## config.mk

```make
export PLATFORM = ihp-sg13g2
export DESIGN_NAME = weight_fetch_mac
export DESIGN_NICKNAME = d
export VERILOG_FILES = /design/src/rtl/neuron_pkg.sv /design/src/rtl/mac_unit.sv /design/src/rtl/weight_fetch_mac.sv
export SDC_FILE = /design/constraint.sdc
export NUM_CORES = 2
export LEC_CHECK = 0
export BUFFER_PORTS_ARGS = -buffer_cell sg13g2_buf_2
export CELL_PAD_IN_SITES_DETAIL_PLACEMENT = 0
export CELL_PAD_IN_SITES_GLOBAL_PLACEMENT = 1
export CORE_MARGIN = 20
export CORE_UTILIZATION = 45
export DETAILED_ROUTE_END_ITERATION = 10
export GPL_TIMING_DRIVEN = 0
export MAX_ROUTING_LAYER = Metal4
export PLACE_DENSITY_LB_ADDON = 0.1
export SLEW_MARGIN = 20
export SYNTH_ARGS = -nofsm -noshare
export SYNTH_HDL_FRONTEND = slang
export SYNTH_HIERARCHICAL = 1
export SYNTH_SLANG_ARGS = --single-unit
```

## constraint.sdc

```tcl
create_clock -name clk -period 10 [get_ports clk]
set_input_delay 1 -clock clk [delete_from_list [all_inputs] [get_ports clk]]
set_output_delay 1 -clock clk [all_outputs]
set_load 0.05 [all_outputs]
```

## src/rtl/neuron_pkg.sv

```systemverilog
// Shared types and default sizing for the neuron datapath blocks.
package neuron_pkg;

    localparam int DEFAULT_WEIGHT_WIDTH = 32;
    localparam int DEFAULT_INPUT_NUM    = 8;

    typedef enum logic [1:0] {
        IDLE,
        FETCH,
        DONE
    } state_t;

endpackage

```

## src/rtl/mac_unit.sv

```systemverilog
// Signed multiply-accumulate: acc += sign-extended full-width a*b when enabled.
module mac_unit #(
    parameter int A_WIDTH   = 32,
    parameter int ACC_WIDTH = 67
) (
    input  logic                        clk,
    input  logic                        rst,
    input  logic                        clear,
    input  logic                        enable,
    input  logic signed [A_WIDTH-1:0]   a,
    input  logic signed [A_WIDTH-1:0]   b,
    output logic signed [ACC_WIDTH-1:0] acc
);

    logic signed [2*A_WIDTH-1:0] w_product;
    logic signed [ACC_WIDTH-1:0] w_product_ext;
    logic signed [ACC_WIDTH-1:0] r_acc;

    // Widen both operands first so the product keeps all 2*A_WIDTH bits.
    assign w_product     = (2*A_WIDTH)'(a) * (2*A_WIDTH)'(b);
    assign w_product_ext = ACC_WIDTH'(w_product);

    always_ff @(posedge clk or posedge rst) begin
        if (rst) begin
            r_acc <= '0;
        end else if (clear) begin
            r_acc <= '0;
        end else if (enable) begin
            r_acc <= r_acc + w_product_ext;
        end
    end

    assign acc = r_acc;

endmodule

```

## src/rtl/weight_fetch_mac.sv

```systemverilog
// Neuron dot-product engine: streams inputs against weights fetched by index,
// then holds the signed sum until the consumer takes it.
module weight_fetch_mac
    import neuron_pkg::*;
#(
    parameter int WEIGHT_WIDTH = DEFAULT_WEIGHT_WIDTH,
    parameter int INPUT_NUM    = DEFAULT_INPUT_NUM,
    parameter int ADDR_WIDTH   = $clog2(INPUT_NUM),
    parameter int ACC_WIDTH    = 2*WEIGHT_WIDTH + $clog2(INPUT_NUM)
) (
    input  logic                           clk,
    input  logic                           rst,
    input  logic                           start,
    output logic                           busy,
    output logic                           read_enable,
    output logic [ADDR_WIDTH-1:0]          read_address,
    input  logic signed [WEIGHT_WIDTH-1:0] read_data,
    input  logic                           in_valid,
    input  logic signed [WEIGHT_WIDTH-1:0] in_data,
    output logic                           in_ready,
    output logic                           out_valid,
    output logic signed [ACC_WIDTH-1:0]    out_data,
    input  logic                           out_ready
);

    localparam logic [ADDR_WIDTH-1:0] LAST_INDEX = ADDR_WIDTH'(INPUT_NUM - 1);

    state_t                       r_state;
    logic [ADDR_WIDTH-1:0]        r_index;
    logic                         r_busy;
    logic                         r_out_valid;
    logic                         w_clear;
    logic                         w_enable;
    logic signed [ACC_WIDTH-1:0]  w_acc;

    assign w_clear  = (r_state == IDLE) && start;
    assign w_enable = r_busy && in_valid;

    // The index is parked at 0 outside FETCH so read_address needs no gating.
    always_ff @(posedge clk or posedge rst) begin
        if (rst) begin
            r_state     <= IDLE;
            r_index     <= '0;
            r_busy      <= 1'b0;
            r_out_valid <= 1'b0;
        end else begin
            case (r_state)
                IDLE: begin
                    if (start) begin
                        r_state <= FETCH;
                        r_index <= '0;
                        r_busy  <= 1'b1;
                    end
                end
                FETCH: begin
                    if (in_valid) begin
                        if (r_index == LAST_INDEX) begin
                            r_state     <= DONE;
                            r_index     <= '0;
                            r_busy      <= 1'b0;
                            r_out_valid <= 1'b1;
                        end else begin
                            r_index <= r_index + 1'b1;
                        end
                    end
                end
                DONE: begin
                    if (out_ready) begin
                        r_state     <= IDLE;
                        r_out_valid <= 1'b0;
                    end
                end
                default: begin
                    r_state     <= IDLE;
                    r_index     <= '0;
                    r_busy      <= 1'b0;
                    r_out_valid <= 1'b0;
                end
            endcase
        end
    end

    mac_unit #(
        .A_WIDTH  (WEIGHT_WIDTH),
        .ACC_WIDTH(ACC_WIDTH)
    ) u_mac (
        .clk   (clk),
        .rst   (rst),
        .clear (w_clear),
        .enable(w_enable),
        .a     (in_data),
        .b     (read_data),
        .acc   (w_acc)
    );

    assign busy         = r_busy;
    assign read_enable  = r_busy;
    assign in_ready     = r_busy;
    assign read_address = r_index;
    assign out_valid    = r_out_valid;
    assign out_data     = r_out_valid ? w_acc : '0;

endmodule

```

== Word-level counts from Yosys, hierarchy flattened ==
Index checks and enable logic that the tools add are counted.

* Register bits after elaboration: 74
* Bits in latches: 0
* Memory bits (writable): 0
* ROM bits: 0
* Input bits: 69
* Word-level logic and storage cells: 45
* Memories kept: 0

* $add $sub $neg: 2
* $mul: 1
* Div/mod/pow operators: 0
* Magnitude comparators: 0
* Equal/unequal tests: 7
* Shift operators: 0
* Multiplexer cells: 20
* Bitwise gates (word level): 2
* Reduce and logical (&&, ||, !) cells: 8

{| class="wikitable"
|+ Operators by type and width
! cell !! count
|-
| 2-to-1 mux 67 bit || 3
|-
| adder 67 x 64 -> 67 bit || 1
|-
| multiplier 32 x 32 -> 64 bit || 1
|-
| AND reduction 4 bit || 3
|-
| 2-to-1 mux 3 bit || 3
|-
| case mux 3 bit (3 select lines) || 1
|-
| 2-to-1 mux 2 bit || 4
|-
| inequality test 2 bit, second input constant || 4
|-
| 2-to-1 mux 1 bit || 6
|-
| case mux 1 bit (3 select lines) || 2
|-
| case mux 2 bit (3 select lines) || 1
|-
| adder 3 x 1 -> 3 bit, second input constant || 1
|-
| == test 3 bit, second input constant || 1
|-
| AND reduction 3 bit || 1
|-
| == test 2 x 1 -> 1 bit, second input constant || 1
|-
| == test 2 bit, second input constant || 1
|-
| logical AND 1 bit || 2
|-
| zero test 2 bit || 1
|-
| inverter 1 bit || 2
|-
| nonzero test 2 bit || 1
|}

== Longest topological paths before layout ==
* Depth after elaboration: 4
* Mapped depth: 46

== Hierarchy ==
The synthesis kept the hierarchy.

{| class="wikitable"
|+ By module, submodules not included
! module !! times used !! cells an instance !! area each (sq um) !! sequential area each (sq um)
|-
| mac_unit || 1 || 10606 || 114173.2 || 3282.2
|-
| weight_fetch_mac || 1 || 115 || 1391.6 || 342.9
|}

== Least setup slack after synthesis ==
OpenSTA, ideal clock, no wires.

* Path type: input-to-reg
* From: in read_data[1]
* To: reg u_mac.r_acc[61], in the netlist u_mac/acc[61]
* Library setup time: 127 ps
* Arrival time: 5405 ps
* Slack: 4468 ps
* Stages on the path: 40
* Path through: buf_8 xor2_1 buf_4 and2_1 buf_8 xnor2_1 buf_4 a21oi_1 a221oi_1 buf_2 xnor2_1 a221oi_1 nor4_2 xor2_1 xnor2_1 xnor2_1 xnor2_1 and2_1 [4 not listed] xor2_1 nor4_2 a221oi_1 buf_2 o21ai_1 o21ai_1 a21o_1 a21oi_2 o21ai_1 a21oi_2 o21ai_1 a21oi_2 o21ai_1 a21oi_2 nor2_2 o21ai_1 xor2_1 o21ai_1

* Cells in the longest elaborated chain, start to end: 4

{| class="wikitable"
|+ Ends and longest elaborated chain
! element !! line !! RTL
|-
| from (decl) || weight_fetch_mac.sv:17 || <nowiki>input logic signed [WEIGHT_WIDTH-1:0] read_data,</nowiki>
|-
| multiplier 32 x 32 -> 64 bit || mac_unit.sv:20 || <nowiki>assign w_product = (2*A_WIDTH)'(a) * (2*A_WIDTH)'(b);</nowiki>
|-
| adder 67 x 64 -> 67 bit || mac_unit.sv:29 || <nowiki>r_acc <= r_acc + w_product_ext;</nowiki>
|-
| 2-to-1 mux 67 bit || mac_unit.sv:28 || <nowiki>end else if (enable) begin</nowiki>
|-
| 2-to-1 mux 67 bit || mac_unit.sv:26 || <nowiki>end else if (clear) begin</nowiki>
|-
| to (signal assigned) || mac_unit.sv:29 ||
|-
| to (decl) || mac_unit.sv:17 || <nowiki>logic signed [ACC_WIDTH-1:0] r_acc;</nowiki>
|}

No other way between the ends. The select of a mux whose other input is x is not followed.
A chain may end at the register's enable or synchronous reset.

== Worst setup path after layout ==
* From: in read_data[0]
* To: reg u_mac.r_acc[66], in the netlist u_mac/acc[66]

The elaborated chain is that of the path after synthesis.

==> summary.txt <==
Synthesis
  – Synth Net Count: between 10000 and 15000
  – Register area share after synthesis: 3.14%
  – Yosys warning total: 4
  – #FFs+latches synth: 74
  – Ys flop type: dfrbpq_1
  – Synth Cell Area: ~120000 um2
  – Netlist cell types: 41
  – Syn Inst Count: between 10000 and 15000
  – Avg Cell Area, Syn: 10.8 um2

Min path
  – Hold WC Path Type: register to register

Layout
  – Layout Nets: 11500
  – Ant. Diodes: 0
  – Share of cells above drive strength 1: under 10%
  – Area grow syn2layout: 4.92%
  – Commonest non-fill, non-tap cell in the layout: xnor2_1
  – Most frequent cells in the layout: xnor2_1, nand2_1, buf_1
  – Final-layout fill cell count: 16500

Detailed routing
  – Drt total wl: around 430000 um
  – Vias per cell: between 6 and 7
  – WL per Instance: ~38 um
  – Final ANT Viol Nets: 0
  – 1st-iter DRT viols: ~8100
  – Vias: ~80000
  – Remaining DRCs: 0
  – Router iterations before antenna repair: 5

Run status
  – Failing checks: max-fanout violations
  – Run status: finished with violations

Timing
  – Worst Max-Slew Pin Slew: 1.04 ns
  – Post-Route Skew: about 0.021 ns
  – Slew Limit Fails: 0
  – Fin crit period: roughly 9.5 ns
  – Final hold vios: 0
  – Final period util: about 95%
  – Endpoints failing setup: 0
  – Max transition margin: 58.6%
  – Final setup TNS: 0 ns
  – Fmax: approximately 100 MHz
  – Max-fanout violation count: 1
  – RSZ-0062 raised after global routing: false

Place
  – RD Place Congestion: about 0.74
  – PortBufs: slightly above 80
  – Hpwl dp: about 380000 um

Worst setup path
  – CP Capture Type: register
  – Worst Path Arrival: 9.64 ns
  – Crit path top cell by count: buf_1
  – CP max stage delay: 0.79 ns
  – Largest fanout on the critical path: 8
  – CP required: between 10 and 15 ns
  – Critical Path Source Type: input pin
  – Crit Path Class: input pin to register
  – CP max stage cell: xnor2_1

Clock tree
  – Worst-Skew Late Latency: approximately 0.23 ns
  – Hold Buf Count CTS: 0
  – Post-CTS resize count: 0
  – CTS buffer count: 17
  – Clock tree sinks: 74
  – Largest buffer count on any clock path: 2
  – H-tree depth: 4
  – CTS tree: built
  – CTS clock-pin slew for the worst setup and hold paths: about 0.030 ns
  – Clk root buf: buf_16
  – Postcts setup bufs: 0

Global route
  – GR peak layer: Metal2
  – Initial antenna violation count: 5
  – Total track usage: about a quarter
  – Number of global-route vias before repair: 70800
  – Metal4 usage: 2.21%
  – GRT Metal2 Usage: a little over two fifths
  – First-pass GRT wire length: around 590000 um
  – Metal3 usage: a little over a quarter
  – Grt ovf: 0
  – Largest net degree at the start of global routing: 17

Die
  – Std cell rows: between 100 and 150
  – Tap Cells: 0
  – Die Y: 547 um
  – Initial Util: 45.4%
  – Core Area: about 250000 um2
  – I/O pin cnt: about 140
  – Die Width: roughly 550 um
  – Die ar.: approximately 300000 um2

Job
  – Max-cap violations: 0
==> critical path, delay by kind of cell <==
family | cells | cell delay, ns
AOI/OAI and AO/OA | 12 | 1.94
xor gates and xnor gates | 8 | 2.27
buffers and inverters | 14 | 2.78
and+or+nand+nor | 9 | 1.63
==> sequential cells by signal, indices dropped and copies added (netlist names) <==
register      count
u_mac/acc        67
busy              1
read_address      3
r_state           2
out_valid         1
==> cells in the mapped netlist (74+ instances only) <==
cell type / count / area (um2)
dfrbpq_1: 74 / 3630
xnor2_1: 1764 / 25600
a221oi_1: 113 / 1640
or2_1: 259 / 2350
nor2b_1: 169 / 1530
a21oi_1: 699 / 6340
a21o_1: 218 / 2770
nand2b_1: 247 / 2240
inv_1: 250 / 1360
nor3_1: 129 / 1170
o21ai_1: 1133 / 10300
buf_8: 235 / 5540
or3_1: 81 / 1030
nor2_1: 726 / 5270
nand4_1: 236 / 2570
nand2_1: 1670 / 12100
buf_1: 753 / 5460
xor2_1: 537 / 7790
a22oi_1: 280 / 3040
and2_1: 350 / 3180
nand3_1: 213 / 1930
buf_2: 165 / 1500
buf_4: 121 / 1760
==> final cells by class <==
cell class	instances	area, um2	share of cell area, %
multi-input cells	9082	94600	78.0
plain buffers	1312	16000	13.2
repair buffers	653	4890	4.03
flip-flops and latches	74	3630	2.99
inverters	253	1380	1.14
clock buffers	17	771	0.636
clock inverters	6	32.7	0.0269
==> metal layers <==
metal	vias up	wire (um)
Metal1	36400	-
Metal2	38000	191000
Metal3	5351	180000
Metal4	0	57400
Metal5	-	0
==> cells by family (layout without fill, tap and decap cells) <==
kind of cell,after synthesis,in the layout,share of synthesized area (%)
and+or+nand+nor,4266,4266,31.0
muxes,59,59,0.926
DFF,74,74,3.14
buffers and inverters,1565,2241,15.0
AOI/OAI and AO/OA,2456,2456,21.0
xor gates and xnor gates,2301,2301,28.9
==> worst paths after layout <==
| check | startpoint | to | slack (ns) | cells after the start |
|---|---|---|---|---|
| setup reg to reg | u_mac/acc[32] | u_mac/acc[66] | 3.28 | 32 |
| min in group asynchronous | rst | r_state[1] | 1.17 | 2 |
| setup / recovery | read_data[0] | u_mac/acc[66] | 0.46 | 43 |
| hold reg to reg | u_mac/acc[66] | u_mac/acc[66] | 0.35 | 2 |
| hold / removal | u_mac/acc[66] | u_mac/acc[66] | 0.35 | 2 |
| max in group asynchronous | rst | u_mac/acc[50] | 8.14 | 6 |
==> stage by stage <==
step / cells / cell area [um2] / hold WS (ns) / util [%] / worst slack, ns
CTS: 11400 / 121000 / 0.357 / 47.6 / 0.639
floorplan: 10700 / 116000 / 0.311 / - / 4.47
finish: 11400 / 121000 / 0.354 / 47.6 / 0.464
global placement: 10800 / 116000 / 0.323 / 45.7 / 2.03
global route: 11400 / 121000 / 0.377 / 47.6 / 0.113
detailed placement: 11400 / 120000 / 0.342 / 47.3 / 0.367
Power is left out: the tool's default activity adds up to more than one toggle a clock period on the data nets, which glitch-free logic cannot reach.
